Note: the PDK is modified. The flow below ran on ASAP7 with modified .lib files, in which the cells' delays, pin capacitances and power were randomly rescaled. The results are therefore not those of the original ASAP7. The other PDK files (.lef, .gds, wire RC) are unchanged.

===== src/rtl/instr_fetch.sv =====
// Instruction fetch and issue sequencer: fetches 16-bit words over a req/valid
// handshake, runs JMP/NOP/HLT locally and issues all other opcodes downstream.
module instr_fetch #(
    parameter int unsigned ADDR_W = 8
) (
    input  logic              clk,
    input  logic              rst_n,
    input  logic              run,
    output logic              imem_req,
    output logic [ADDR_W-1:0] imem_addr,
    input  logic [15:0]       imem_rdata,
    input  logic              imem_valid,
    output logic [3:0]        opcode,
    output logic [3:0]        dst,
    output logic [3:0]        src_a,
    output logic [3:0]        src_b,
    output logic [7:0]        imm,
    output logic              instr_valid,
    input  logic              exec_done,
    output logic [ADDR_W-1:0] pc,
    output logic              halted,
    output logic [15:0]       issue_cnt
);

    typedef enum logic [1:0] {
        S_IDLE,
        S_REQ,
        S_ISSUE,
        S_HALT
    } state_t;

    localparam logic [3:0] OP_NOP = 4'b0000;
    localparam logic [3:0] OP_JMP = 4'b1110;
    localparam logic [3:0] OP_HLT = 4'b1111;

    state_t            state_q, state_d;
    logic [ADDR_W-1:0] pc_q, pc_d;
    logic [15:0]       ir_q, ir_d;
    logic [15:0]       issue_cnt_q, issue_cnt_d;
    logic              imem_req_q, imem_req_d;
    logic              instr_valid_q, instr_valid_d;
    logic              halted_q, halted_d;

    // Widen before slicing so the 8-bit target zero-extends or truncates for any ADDR_W.
    logic [ADDR_W+7:0] jmp_wide;
    logic [ADDR_W-1:0] jmp_tgt;
    logic [3:0]        fetch_op;

    always_comb begin
        jmp_wide = {{ADDR_W{1'b0}}, imem_rdata[7:0]};
        jmp_tgt  = jmp_wide[ADDR_W-1:0];
        fetch_op = imem_rdata[15:12];
    end

    always_comb begin
        state_d     = state_q;
        pc_d        = pc_q;
        ir_d        = ir_q;
        issue_cnt_d = issue_cnt_q;

        case (state_q)
            S_IDLE: begin
                if (run) begin
                    state_d = S_REQ;
                end
            end
            S_REQ: begin
                if (imem_valid) begin
                    ir_d = imem_rdata;
                    pc_d = pc_q + ADDR_W'(1);
                    case (fetch_op)
                        OP_HLT: state_d = S_HALT;
                        OP_JMP: begin
                            pc_d    = jmp_tgt;
                            state_d = run ? S_REQ : S_IDLE;
                        end
                        OP_NOP: state_d = run ? S_REQ : S_IDLE;
                        default: state_d = S_ISSUE;
                    endcase
                end
            end
            S_ISSUE: begin
                if (exec_done) begin
                    issue_cnt_d = issue_cnt_q + 16'd1;
                    state_d     = run ? S_REQ : S_IDLE;
                end
            end
            S_HALT: begin
                state_d = S_HALT;
            end
            default: begin
                state_d = S_IDLE;
            end
        endcase

        // Status outputs are registered from the next state so no input reaches an output.
        imem_req_d    = (state_d == S_REQ);
        instr_valid_d = (state_d == S_ISSUE);
        halted_d      = (state_d == S_HALT);
    end

    always_ff @(posedge clk or negedge rst_n) begin
        if (!rst_n) begin
            state_q       <= S_IDLE;
            pc_q          <= '0;
            ir_q          <= '0;
            issue_cnt_q   <= '0;
            imem_req_q    <= 1'b0;
            instr_valid_q <= 1'b0;
            halted_q      <= 1'b0;
        end else begin
            state_q       <= state_d;
            pc_q          <= pc_d;
            ir_q          <= ir_d;
            issue_cnt_q   <= issue_cnt_d;
            imem_req_q    <= imem_req_d;
            instr_valid_q <= instr_valid_d;
            halted_q      <= halted_d;
        end
    end

    always_comb begin
        imem_req    = imem_req_q;
        imem_addr   = pc_q;
        pc          = pc_q;
        instr_valid = instr_valid_q;
        halted      = halted_q;
        issue_cnt   = issue_cnt_q;
        opcode      = ir_q[15:12];
        dst         = ir_q[11:8];
        src_a       = ir_q[7:4];
        src_b       = ir_q[3:0];
        imm         = ir_q[7:0];
    end

endmodule


===== config.mk =====
export PLATFORM = asap7
export DESIGN_NAME = instr_fetch
export DESIGN_NICKNAME = d
export VERILOG_FILES = /design/src/rtl/instr_fetch.sv
export SDC_FILE = /design/constraint.sdc
export NUM_CORES = 1
export LEC_CHECK = 0
export BUFFER_PORTS_ARGS = -buffer_cell BUFx3_ASAP7_75t_R
export CORE_MARGIN = 1.5
export CORE_UTILIZATION = 45
export CORNER = TC
export CTS_CLUSTER_DIAMETER = 50
export DETAILED_ROUTE_END_ITERATION = 8
export PLACE_DENSITY = 0.86
export REMOVE_ABC_BUFFERS = 1
export SETUP_SLACK_MARGIN = 50.0
export SLEW_MARGIN = 20
export SYNTH_ARGS = -nofsm -noshare
export SYNTH_HDL_FRONTEND = slang
export SYNTH_SLANG_ARGS = --single-unit
export TC_NLDM_LIB_FILES = /design/modified/asap7sc7p5t_AO_RVT_TT_nldm_211120.lib /design/modified/asap7sc7p5t_INVBUF_RVT_TT_nldm_220122.lib /design/modified/asap7sc7p5t_OA_RVT_TT_nldm_211120.lib /design/modified/asap7sc7p5t_SIMPLE_RVT_TT_nldm_211120.lib /design/modified/asap7sc7p5t_SEQ_RVT_TT_nldm_220123.lib

===== constraint.sdc =====
# times in ps, capacitances in fF
create_clock -name clk -period 290 [get_ports clk]
set_input_delay 14.5 -clock clk [delete_from_list [all_inputs] [get_ports clk]]
set_output_delay 14.5 -clock clk [all_outputs]
set_load 2 [all_outputs]

===== asap7_excerpts/config.mk =====
# From asap7/config.mk (excerpt)
# A value set with ?= is a default, which the design's own settings replace.
export DONT_USE_CELLS          = *x1p*_ASAP7* *xp*_ASAP7*
export DONT_USE_CELLS          += SDF* ICG*
export PLACE_DENSITY ?= 0.60
export MIN_ROUTING_LAYER       ?= M2
export MIN_CLK_ROUTING_LAYER   ?= M4
export MAX_ROUTING_LAYER       ?= M7

===== asap7_excerpts/tech.lef =====
# From asap7/lef/asap7_tech_1x_201209.lef (excerpt)
LAYER M2
  TYPE ROUTING ;
  DIRECTION HORIZONTAL ;
  WIDTH 0.018 ;
  PITCH 0.045 0.036 ;
END M2
LAYER M3
  TYPE ROUTING ;
  DIRECTION VERTICAL ;
  PITCH 0.036 ;
  WIDTH 0.018 ;
END M3
LAYER M4
  TYPE ROUTING ;
  DIRECTION HORIZONTAL ;
  PITCH 0.048 ;
  WIDTH 0.024 ;
END M4
LAYER M5
  TYPE ROUTING ;
  DIRECTION VERTICAL ;
  PITCH 0.048 ;
  WIDTH 0.024 ;
END M5
LAYER M6
  TYPE ROUTING ;
  DIRECTION HORIZONTAL ;
  PITCH 0.064 ;
  WIDTH 0.032 ;
END M6
LAYER M7
  TYPE ROUTING ;
  DIRECTION VERTICAL ;
  PITCH 0.064 ;
  WIDTH 0.032 ;
  TYPE ROUTING ;
  DIRECTION VERTICAL ;
END M7
# From asap7/lef/asap7sc7p5t_28_R_1x_220121a.lef (excerpt)
SITE asap7sc7p5t
  CLASS CORE ;
  SIZE 0.054 BY 0.270 ;
END asap7sc7p5t

===== asap7_excerpts/setRC.tcl =====
# From asap7/setRC.tcl (excerpt)
# kohm/um and fF/um, for estimates until the routed wires are extracted.
set_layer_rc -layer M2 -resistance 4.62311E-02 -capacitance 1.84542E-01
set_layer_rc -layer M3 -resistance 3.63251E-02 -capacitance 1.53955E-01
set_layer_rc -layer M4 -resistance 2.03083E-02 -capacitance 1.89434E-01
set_layer_rc -layer M5 -resistance 1.93005E-02 -capacitance 1.71593E-01
set_layer_rc -layer M6 -resistance 1.18619E-02 -capacitance 1.76146E-01
set_layer_rc -layer M7 -resistance 1.25311E-02 -capacitance 1.47030E-01
set_wire_rc -signal -resistance 3.23151E-02 -capacitance 1.73323E-01
set_wire_rc -clock -resistance 5.13971E-02 -capacitance 1.44549E-01

===== asap7_excerpts/modified/cells.lib =====
/* modified .lib: these are not the original PDK's values */
/* Excerpt of the modified library that the flow read. Cells: for some kinds of gate, the type with
   the most total area after synthesis. It also covers part of the worst setup path after layout.
   Delay tables are given for some arcs of that path, cut to the rows and columns near its slews and
   loads. Where several tables fit an arc's edges, the slowest sets its delay; tables that set no
   delay on this path are left out. The other tables are samples, cut to their first index points.
   Units and nominal conditions, the same in each file, are given once. Other cells, attributes and
   tables are omitted. */
/* /design/modified/asap7sc7p5t_AO_RVT_TT_nldm_211120.lib (modified) */
library (asap7sc7p5t_AO_RVT_TT_nldm_211120) {
  delay_model : table_lookup;
  capacitive_load_unit (1,ff);
  leakage_power_unit : "1pW";
  time_unit : "1ps";
  voltage_unit : "1V";
  nom_voltage : 0.7;
  lu_table_template (delay_template_7x7_x1) {
    variable_1 : input_net_transition;
    variable_2 : total_output_net_capacitance;
  }
  power_lut_template (power_template_7x7_x1) {
    variable_1 : input_transition_time;
    variable_2 : total_output_net_capacitance;
  }
  cell (AO21x1_ASAP7_75t_R) {
    area : 0.08748;
    leakage_power () {
      value : 93.4264;
    }
    pin (Y) {
      direction : output;
      function : "(A1 * A2) + (B)";
      timing () {
        related_pin : "A1";
        timing_sense : positive_unate;
        timing_type : combinational;
        cell_rise (delay_template_7x7_x1) {
          index_1 ("5, 10, 20");
          index_2 ("0.72, 1.44, 2.88");
          values ( \
            "22.0453, 26.3723, 34.2348", \
            "23.5102, 27.835, 35.6903", \
            "26.2009, 30.5303, 38.4016" \
          );
        }
      }
      internal_power () {
        related_pin : "B";
        when : "(!A1 * !A2)";
        rise_power (power_template_7x7_x1) {
          index_1 ("5, 10");
          index_2 ("0.72, 1.44, 2.88");
          values ( \
            "0.161715, 0.168202, 0.173512", \
            "0.155059, 0.161179, 0.166685" \
          );
        }
      }
    }
    pin (A1) {
      direction : input;
      capacitance : 0.722832;
    }
    pin (A2) {
      direction : input;
      capacitance : 0.741026;
    }
    pin (B) {
      direction : input;
      capacitance : 0.741958;
    }
  }
}
/* /design/modified/asap7sc7p5t_INVBUF_RVT_TT_nldm_220122.lib (modified) */
library (asap7sc7p5t_INVBUF_RVT_TT_nldm_211120) {
  lu_table_template (delay_template_7x7_x1) {
    variable_1 : input_net_transition;
    variable_2 : total_output_net_capacitance;
  }
  power_lut_template (power_template_7x7_x1) {
    variable_1 : input_transition_time;
    variable_2 : total_output_net_capacitance;
  }
  cell (BUFx2_ASAP7_75t_R) {
    area : 0.0729;
    leakage_power () {
      value : 75.0343;
    }
    pin (Y) {
      direction : output;
      function : "A";
      timing () {
        related_pin : "A";
        timing_sense : positive_unate;
        timing_type : combinational;
        cell_rise (delay_template_7x7_x1) {
          index_1 ("5, 10, 20");
          index_2 ("1.44, 2.88, 5.76");
          values ( \
            "27.9367, 33.4064, 43.2626", \
            "30.8693, 36.224, 46.2609", \
            "36.1986, 41.5894, 51.4022" \
          );
        }
      }
    }
    pin (A) {
      direction : input;
      capacitance : 0.667849;
    }
  }
  cell (INVx1_ASAP7_75t_R) {
    area : 0.04374;
    leakage_power () {
      value : 53.7167;
    }
    pin (Y) {
      direction : output;
      function : "!A";
      timing () {
        related_pin : "A";
        timing_sense : negative_unate;
        timing_type : combinational;
        cell_rise (delay_template_7x7_x1) {
          index_1 ("5, 10, 20");
          index_2 ("0.72, 1.44");
          values ( \
            "7.80508, 11.1206", \
            "9.83028, 13.126", \
            "13.1003, 17.2535" \
          );
        }
      }
      internal_power () {
        related_pin : "A";
        rise_power (power_template_7x7_x1) {
          index_1 ("5, 10, 20");
          index_2 ("0.72, 1.44");
          values ( \
            "0.130086, 0.13349", \
            "0.124374, 0.127585", \
            "0.122371, 0.1244" \
          );
        }
      }
    }
    pin (A) {
      direction : input;
      capacitance : 0.595131;
    }
  }
}
/* /design/modified/asap7sc7p5t_OA_RVT_TT_nldm_211120.lib (modified) */
library (asap7sc7p5t_OA_RVT_TT_nldm_211120) {
  lu_table_template (delay_template_7x7_x1) {
    variable_1 : input_net_transition;
    variable_2 : total_output_net_capacitance;
  }
  cell (OAI21x1_ASAP7_75t_R) {
    area : 0.11664;
    leakage_power () {
      value : 91.0553;
    }
    pin (Y) {
      direction : output;
      function : "(!A1 * !A2) + (!B)";
      timing () {
        related_pin : "A1";
        timing_sense : negative_unate;
        timing_type : combinational;
        cell_rise (delay_template_7x7_x1) {
          index_1 ("5, 10");
          index_2 ("0.72, 1.44, 2.88");
          values ( \
            "17.4604, 22.2766, 31.8349", \
            "20.0241, 24.8886, 34.5073" \
          );
        }
      }
    }
    pin (A1) {
      direction : input;
      capacitance : 1.02341;
    }
    pin (A2) {
      direction : input;
      capacitance : 0.876297;
    }
    pin (B) {
      direction : input;
      capacitance : 1.15063;
    }
  }
}
/* /design/modified/asap7sc7p5t_SIMPLE_RVT_TT_nldm_211120.lib (modified) */
library (asap7sc7p5t_SIMPLE_RVT_TT_nldm_211120) {
  lu_table_template (delay_template_7x7_x1) {
    variable_1 : input_net_transition;
    variable_2 : total_output_net_capacitance;
  }
  cell (AND2x2_ASAP7_75t_R) {
    area : 0.08748;
    leakage_power () {
      value : 91.3695;
    }
    pin (Y) {
      direction : output;
      function : "(A * B)";
      timing () {
        related_pin : "A";
        timing_sense : positive_unate;
        timing_type : combinational;
        cell_rise (delay_template_7x7_x1) {
          index_1 ("5, 10, 20");
          index_2 ("1.44, 2.88, 5.76");
          values ( \
            "19.033, 22.5426, 28.6403", \
            "20.2194, 23.7184, 29.8396", \
            "22.4805, 25.9736, 32.0792" \
          );
        }
      }
    }
    pin (A) {
      direction : input;
      capacitance : 0.497826;
    }
    pin (B) {
      direction : input;
      capacitance : 0.542112;
    }
  }
  cell (NAND2x2_ASAP7_75t_R) {
    area : 0.1458;
    leakage_power () {
      value : 153.276;
    }
    pin (Y) {
      direction : output;
      function : "(!A) + (!B)";
      timing () {
        related_pin : "A";
        timing_sense : negative_unate;
        timing_type : combinational;
        cell_fall (delay_template_7x7_x1) {
          index_1 ("40, 80, 160");
          index_2 ("2.88, 5.76");
          values ( \
            "23.464, 31.1232", \
            "29.4347, 39.2338", \
            "36.0896, 49.6622" \
          );
        }
      }
    }
    pin (A) {
      direction : input;
      capacitance : 2.07581;
    }
    pin (B) {
      direction : input;
      capacitance : 2.20268;
    }
  }
  cell (NOR2x1_ASAP7_75t_R) {
    area : 0.08748;
    leakage_power () {
      value : 71.3946;
    }
    pin (Y) {
      direction : output;
      function : "(!A * !B)";
      timing () {
        related_pin : "A";
        timing_sense : negative_unate;
        timing_type : combinational;
        cell_rise (delay_template_7x7_x1) {
          index_1 ("5, 10, 20");
          index_2 ("0.72, 1.44");
          values ( \
            "8.73638, 11.3774", \
            "10.1517, 12.8136", \
            "12.3989, 15.3609" \
          );
        }
      }
    }
    pin (A) {
      direction : input;
      capacitance : 1.09148;
    }
    pin (B) {
      direction : input;
      capacitance : 1.10873;
    }
  }
  cell (OR3x1_ASAP7_75t_R) {
    area : 0.08748;
    leakage_power () {
      value : 61.2476;
    }
    pin (Y) {
      direction : output;
      function : "(A) + (B) + (C)";
    }
    pin (A) {
      direction : input;
      capacitance : 0.768962;
    }
    pin (B) {
      direction : input;
      capacitance : 0.718981;
    }
    pin (C) {
      direction : input;
      capacitance : 0.719352;
    }
  }
  cell (OR4x2_ASAP7_75t_R) {
    area : 0.11664;
    pin (Y) {
      direction : output;
      function : "(A) + (B) + (C) + (D)";
      timing () {
        related_pin : "C";
        timing_sense : positive_unate;
        timing_type : combinational;
        cell_fall (delay_template_7x7_x1) {
          index_1 ("20, 40, 80");
          index_2 ("2.88, 5.76, 11.52");
          values ( \
            "47.2929, 53.972, 64.7686", \
            "50.7591, 57.4223, 68.23", \
            "57.1487, 63.9536, 74.8444" \
          );
        }
      }
    }
    pin (A) {
      direction : input;
      capacitance : 0.772528;
    }
    pin (B) {
      direction : input;
      capacitance : 0.71705;
    }
    pin (C) {
      direction : input;
      capacitance : 0.712821;
    }
    pin (D) {
      direction : input;
      capacitance : 0.735459;
    }
  }
  cell (OR5x1_ASAP7_75t_R) {
    area : 0.11664;
    pin (Y) {
      direction : output;
      function : "(A) + (B) + (C) + (D) + (E)";
      timing () {
        related_pin : "D";
        timing_sense : positive_unate;
        timing_type : combinational;
        cell_fall (delay_template_7x7_x1) {
          index_1 ("20, 40");
          index_2 ("0.72, 1.44, 2.88");
          values ( \
            "43.0621, 47.1353, 53.6863", \
            "46.2565, 50.3416, 56.8733" \
          );
        }
      }
    }
    pin (A) {
      direction : input;
      capacitance : 0.671659;
    }
    pin (B) {
      direction : input;
      capacitance : 0.610567;
    }
    pin (C) {
      direction : input;
      capacitance : 0.608408;
    }
    pin (D) {
      direction : input;
      capacitance : 0.609227;
    }
    pin (E) {
      direction : input;
      capacitance : 0.657727;
    }
  }
  cell (TIEHIx1_ASAP7_75t_R) {
    area : 0.04374;
    leakage_power () {
      value : 0.859296;
    }
    pin (H) {
      direction : output;
      function : "1";
    }
  }
  cell (XNOR2x2_ASAP7_75t_R) {
    area : 0.16038;
    leakage_power () {
      value : 132.461;
    }
    pin (Y) {
      direction : output;
      function : "(A * B) + (!A * !B)";
      timing () {
        related_pin : "B";
        timing_sense : negative_unate;
        timing_type : combinational;
        when : "!A";
        cell_rise (delay_template_7x7_x1) {
          index_1 ("10, 20, 40");
          index_2 ("1.44, 2.88");
          values ( \
            "41.9297, 46.5551", \
            "46.1383, 50.7986", \
            "53.1133, 57.7694" \
          );
        }
      }
    }
    pin (A) {
      direction : input;
      capacitance : 1.06992;
    }
    pin (B) {
      direction : input;
      capacitance : 1.03438;
    }
  }
}
/* /design/modified/asap7sc7p5t_SEQ_RVT_TT_nldm_220123.lib (modified) */
library (asap7sc7p5t_SEQ_RVT_TT_nldm_220123) {
  lu_table_template (delay_template_7x7) {
    variable_1 : input_net_transition;
    variable_2 : total_output_net_capacitance;
  }
  power_lut_template (passive_power_template_7x1) {
    variable_1 : input_transition_time;
  }
  cell (DFFASRHQNx1_ASAP7_75t_R) {
    area : 0.37908;
    leakage_power () {
      value : 297.212;
    }
    pin (QN) {
      direction : output;
      function : "IQN";
      timing () {
        related_pin : "CLK";
        timing_sense : non_unate;
        timing_type : rising_edge;
        cell_rise (delay_template_7x7) {
          index_1 ("40, 80, 160");
          index_2 ("5.76, 11.52, 23.04");
          values ( \
            "82.5931, 104.926, 147.25", \
            "89.8633, 112.212, 154.508", \
            "99.7409, 122.045, 164.346" \
          );
        }
      }
    }
    pin (CLK) {
      direction : input;
      capacitance : 0.546221;
      internal_power () {
        when : "(!D * !RESETN * !SETN * !QN)";
        rise_power (passive_power_template_7x1) {
          index_1 ("5, 10");
          values ( \
            "0.267014, 0.264108" \
          );
        }
      }
    }
    pin (D) {
      direction : input;
      capacitance : 0.662781;
    }
    pin (RESETN) {
      direction : input;
      capacitance : 0.872952;
    }
    pin (SETN) {
      direction : input;
      capacitance : 1.27375;
    }
    ff (IQN,IQNN) {
      clear : "!SETN";
      clocked_on : "CLK";
      next_state : "!D";
      preset : "!RESETN";
    }
  }
}

The following results are with the modified .lib, not the original.
# Word level (Yosys, flattened, before mapping)
# Index checks and enable logic that the tools add are counted.
# op_classes
muxes	7
magnitude_cmp	0
n_reduce_logical	5
n_div	0
bitwise	0
shifts	0
add_sub_neg	2
n_eq_ne	8
multipliers	0
# op_table
cell	count
16-bit by 1-bit adder with 16-bit output (second input constant)	1
8-bit by 1-bit adder with 8-bit output (second input constant)	1
2-bit equality test (second input constant)	4
4-bit equality test (second input constant)	2
8-bit two-way mux	1
2-bit one-hot mux with 4 select lines	1
2-bit two-way mux	3
2-bit by 1-bit equality test with 1-bit output (second input constant)	2
4-bit logical NOT	1
2-bit one-hot mux with 2 select lines	1
2-bit AND reduction	2
2-bit logical NOT	1
2-bit OR reduction	1
1-bit two-way mux	1
# word_totals
romBits	0
mem_count	0
reg_bits	45
ramBits	0
elab_cells	29
latchBits	0
output_inout_bits	59
input_bits	21

# Longest topological paths before layout
# logic_depth
word_depth	6
mapped_depth	6
depth_no_buf	5

# Worst setup path before layout
# Ideal clock, no wire load.
# synth_timing
kind	register to register
start	register state_q[1]
end	register pc_q[6] (netlist: imem_addr[6])
n_path_buf	1
arrival_ps	265.8
path_stages_with_launch	6
slack_ps	0.6
period_less_slack_ps	289.4
setup_time_ps	23.6
t_required_ps	266.4
path_cell_list	DFFASRHQNx1 -> NAND2x2 -> OR2x2 -> BUFx2 -> AO21x1 -> AO22x1
# synth_between
elab_chain_cells	2
# synth_lines
element	line	rtl
from (decl)	36	state_t state_q, state_d;
from (signal assigned)	112	state_q <= state_d;
2-bit by 1-bit equality test with 1-bit output	61	case (state_q)
2-bit AND reduction (no line)	n/a	
to (signal assigned)	113	pc_q <= pc_d;
to (decl)	37	logic [ADDR_W-1:0] pc_q, pc_d;
# Every way passes these cells.
# A chain may end at the register's enable or synchronous reset.

# Worst setup path in the final report
# layout_timing
start	register state_q[0]
end	register issue_cnt_q[15] (netlist: issue_cnt[15])
# layout_between
elab_chain_cells	2
# layout_lines
element	line	rtl
2-bit equality test	61	
2-bit AND reduction (no line)	n/a	
to (signal assigned)	115	issue_cnt_q <= issue_cnt_d;
to (decl)	39	logic [15:0] issue_cnt_q, issue_cnt_d;
# Every way passes these cells.

# Use of the excerpt's cells after synthesis
# synth_cells_by_type
lib_cell	count	area_um2
DFFASRHQNx1	45	17.059
AO21x1	27	2.362
INVx1	47	2.056
AND2x2	23	2.012
XNOR2x2	11	1.764
BUFx2	19	1.385
OR3x1	10	0.875
OAI21x1	6	0.700
NOR2x1	4	0.350
OR5x1	3	0.350
NAND2x2	2	0.292
TIEHIx1	1	0.044
types not in the excerpt (17)	45	5.001
all cells	243	34.248

# Slew, load and delay along the final worst setup path
# With extracted wires. A load is pins plus wire; the timer also models wire resistance, so a delay can differ from the table's value at that load.
# layout_launch
kind	register to register
launch_clock_arrival_ps	104.2
# layout_arcs
lib_cell	arc	edge_in_out	wire_delay_in_ps	in_slew_ps	load_cap_fF	arc_delay_ps	out_arrival_ps
DFFASRHQNx1	CLK to QN	rise to rise	0.0	73.9	6.45	91.2	195.4
NAND2x2	A to Y	rise to fall	0.3	65.2	4.77	32.7	228.4
OR4x2	C to Y	fall to fall	1.0	39.3	7.20	59.3	288.7
OR5x1	D to Y	fall to fall	1.7	36.0	1.20	48.3	338.7
XNOR2x2	B to Y	fall to rise	0.2	17.8	0.88	43.4	382.3
# layout_path_end
arrival_ps	382.4
t_required_ps	377.4
slack_ps	-5.0

The following results are with the modified .lib, not the original.
==> results.cfg <==
[layout]
final_cell_mix = BUFx3, BUFx6f, DFFASRHQNx1, TIEHIx1, BUFx2
stdcell_count = 517
final_layout_size_suffix_gt1_frac = 0.631
final_common_cell = BUFx3
multi_input_area_sq_um = 14.4
fillCellCount = 241
antenna_cells = 0
nets = 475
regArea_sq_um = 17.1
syn_to_final_growth_pct = 68.2

[clock_tree]
cts_buffers = 5
clock_latency_ps = 105
cts_sinks = 45
path_clk_slew_ps = 74
cts_tree = built
clockBufferDepth = 2
ctsRootBufferMaster = BUFx2
htreeDepth = 2

[timing]
timing.fmax_mhz = 3390
drv_slew = 0
slew_headroom = 0.655
setup_slack_ps = -5.00
tightestPinTransition_ps = 110
rsz0062_at_grt = yes
clock_skew_ps = 9.97
setup_violations = 8
hold_violations = 0
finalCriticalPeriod_ps = 295
post-route-period-util = 1.02

[pwr]
p_per_area_mw_per_mm2 = 24200
switching_share = 0.343
p_leak_uw = 0.0379
intPower_uw = 915
clkPwrFrac = 0.070
seqPwrFrac = 0.241
share_comb_of_total_power = 0.689
p_switching_uw = 478
irDropWorstVdd_mv = 6.66

[worst_hold_path]
whs_endpoint = imem_addr[4]
worst_hold_path.num_cells = 4
hp-class = in2reg
min_from = imem_rdata[4]

[global_route]
grt_first_pass_wirelength_um = 1430
overflow = 0
grt_use_total = 0.0805
grt_pass1_vias = 2833
grt_max_degree = 46

[critical_path]
critical_path.cell_chain = NAND2x2 -> OR4x2 -> OR5x1 -> XNOR2x2
required_ps = 377
critPathLaunchType = register
rr_startpoint = state_q[0]
path_buf_inv = 0
cp_slowest_cell = DFFASRHQNx1
crit_family = simple AND/OR/NAND/NOR gates
worstPathArrival_ps = 382
cp_max_fo = 6
rr_endpoint = issue_cnt[15]
reg2reg_depth = 4
slowest_delay_ps = 91
rrSetupSlack_ps = -5
critPathKind = reg2reg
end_kind = register

[routing]
drc = 0
wirelength_um = 1090
wl_m3_um = 562
vias = 3339
viasPerCell = 6.46
wl_m2_um = 341
drtIter0Drc = 86
ant_nets = 0
dr.pass1.iters = 2
avgRoutedWirePerCell_um = 2.11
wl_m4_um = 122

[die]
io_pins = 80
die_area_sq_um = 137
die_h_um = 11.7
start_util = 0.471
fp.dieW_um = 11.7
core_area_sq_um = 72.8
rows = 31

[logic_synthesis]
synthCells = 243
synth.ff_latch_count = 45
ys.warnings.count = 1
synthDistinctLibCells = 29
netlist_area_sq_um = 34.2
ys_seq_area_frac = 0.498
syn_area_per_cell_sq_um = 0.141

[flow_run]
cap_violations = 0

[placement]
io_buffers = 79
hpwl_um = 572
place_ws_ps = -0.134
place_congestion = 0.547
dpl.cell_count = 410

[outcome]
violations = setup timing
outcome = complete, but fails checks
## power groups by stage
stage / logic [uW] / registers (uW) / clock network (uW)
5_1_grt: 983 / 338 / 104
2_1_floorplan: 324 / 325 / 0
4_1_cts: 769 / 329 / 96.4
6_report: 960 / 335 / 97.4
3_3_place_gp: 572 / 327 / 0
3_5_place_dp: 577 / 329 / 0
## area by class of cell
| cell class | instances | area share |
|---|---|---|
| multi-input combinational | 128 | 0.250 |
| tie | 45 | 0.0342 |
| clock inverter | 3 | 0.00329 |
| sequential | 45 | 0.296 |
| timing repair buffer | 180 | 0.331 |
| clock buffer | 5 | 0.00633 |
| inverter | 49 | 0.0483 |
| tap | 62 | 0.0314 |
## cells in the mapped netlist, drive strengths merged
cell / instances / area share
OR4: 8 / 0.024
INV: 49 / 0.063
OR3: 10 / 0.026
AOI21: 3 / 0.010
AO21: 27 / 0.069
XNOR2: 11 / 0.052
NAND3: 1 / 0.0047
OR5: 3 / 0.010
OA22: 1 / 0.0043
TIEHI: 1 / 0.0013
OA211: 5 / 0.017
NOR2: 4 / 0.010
OA21: 1 / 0.0030
AO32: 4 / 0.014
DFFASRHQN: 45 / 0.50
AOI22: 1 / 0.0043
AND3: 1 / 0.0030
AND2: 23 / 0.059
NAND2: 3 / 0.011
AO22: 5 / 0.019
OAI21: 6 / 0.020
BUF: 23 / 0.052
NOR3: 1 / 0.0047
OR2: 6 / 0.015
AOI211: 1 / 0.0051
## worst register-to-register path: cells and delay by family, from the launching register on
family	cells	stage delay [ps]
xor+xnor	1	44
simple gates	3	143
flops	1	91
## worst max path at each step
stage / from / endpoint / slack, ps / cells past startpoint
floorplan: state_q[1] / imem_req / -16 / 4
global placement: state_q[0] / issue_cnt[14] / 6 / 4
detailed placement: state_q[0] / issue_cnt[15] / -0.1 / 4
CTS: imem_addr[2] / pc[2] / 1 / 3
global route: state_q[0] / imem_addr[3] / -12 / 5
finish: state_q[0] / issue_cnt[15] / -5 / 4
## through the flow
| stage | power [uW] | cell area (sq um) | hold WS (ps) | setup TNS (ps) | utilization |
|---|---|---|---|---|---|
| after detailed placement | 906 | 43.6 | 63.3 | -0.134 | 0.599 |
| after global routing | 1430 | 57.6 | 0.0156 | -116 | 0.792 |
| final | 1390 | 57.6 | 6.45 | -26.3 | 0.792 |
| after CTS | 1190 | 52.8 | 1.73 | 0 | 0.725 |
| after floorplan | 649 | 34.4 | -4.97 | -48.2 | - |
| after global placement | 900 | 43.6 | 62.5 | 0 | 0.599 |
## cells by family after synthesis
| kind of cell | count (synthesis) | share of synthesized area |
|---|---|---|
| other | 1 | 0.00128 |
| XOR/XNOR | 11 | 0.0515 |
| AO/OA/AOI/OAI | 54 | 0.166 |
| buffers and inverters | 72 | 0.116 |
| flip-flops | 45 | 0.498 |
| AND/OR/NAND/NOR | 60 | 0.167 |
## repair_timing
item | CTS | global route
setup buffers | 26 | 29
pin swaps | 26 | 14
setup endpoints to repair | 94 | 103
hold endpoints to repair | 77 | 2
gates cloned | 4 | 0
hold buffers | 38 | 2
## registers in the layout, summed over array words and instances (netlist names)
name         flops
instr_valid      1
halted           1
imem_req         1
state_q          2
imem_addr        8
issue_cnt       16
ir_q            16
## layer usage
layer,GRT usage,part of all wire,up-vias
M6,0,0,0
M7,0,0,-
M1,-,-,1148
M3,0.170,0.52,345
M5,0.0329,0.059,0
M4,0.0178,0.11,65
M2,0.170,0.31,1781
No activity file was read; power rests on OpenSTA's default activity.
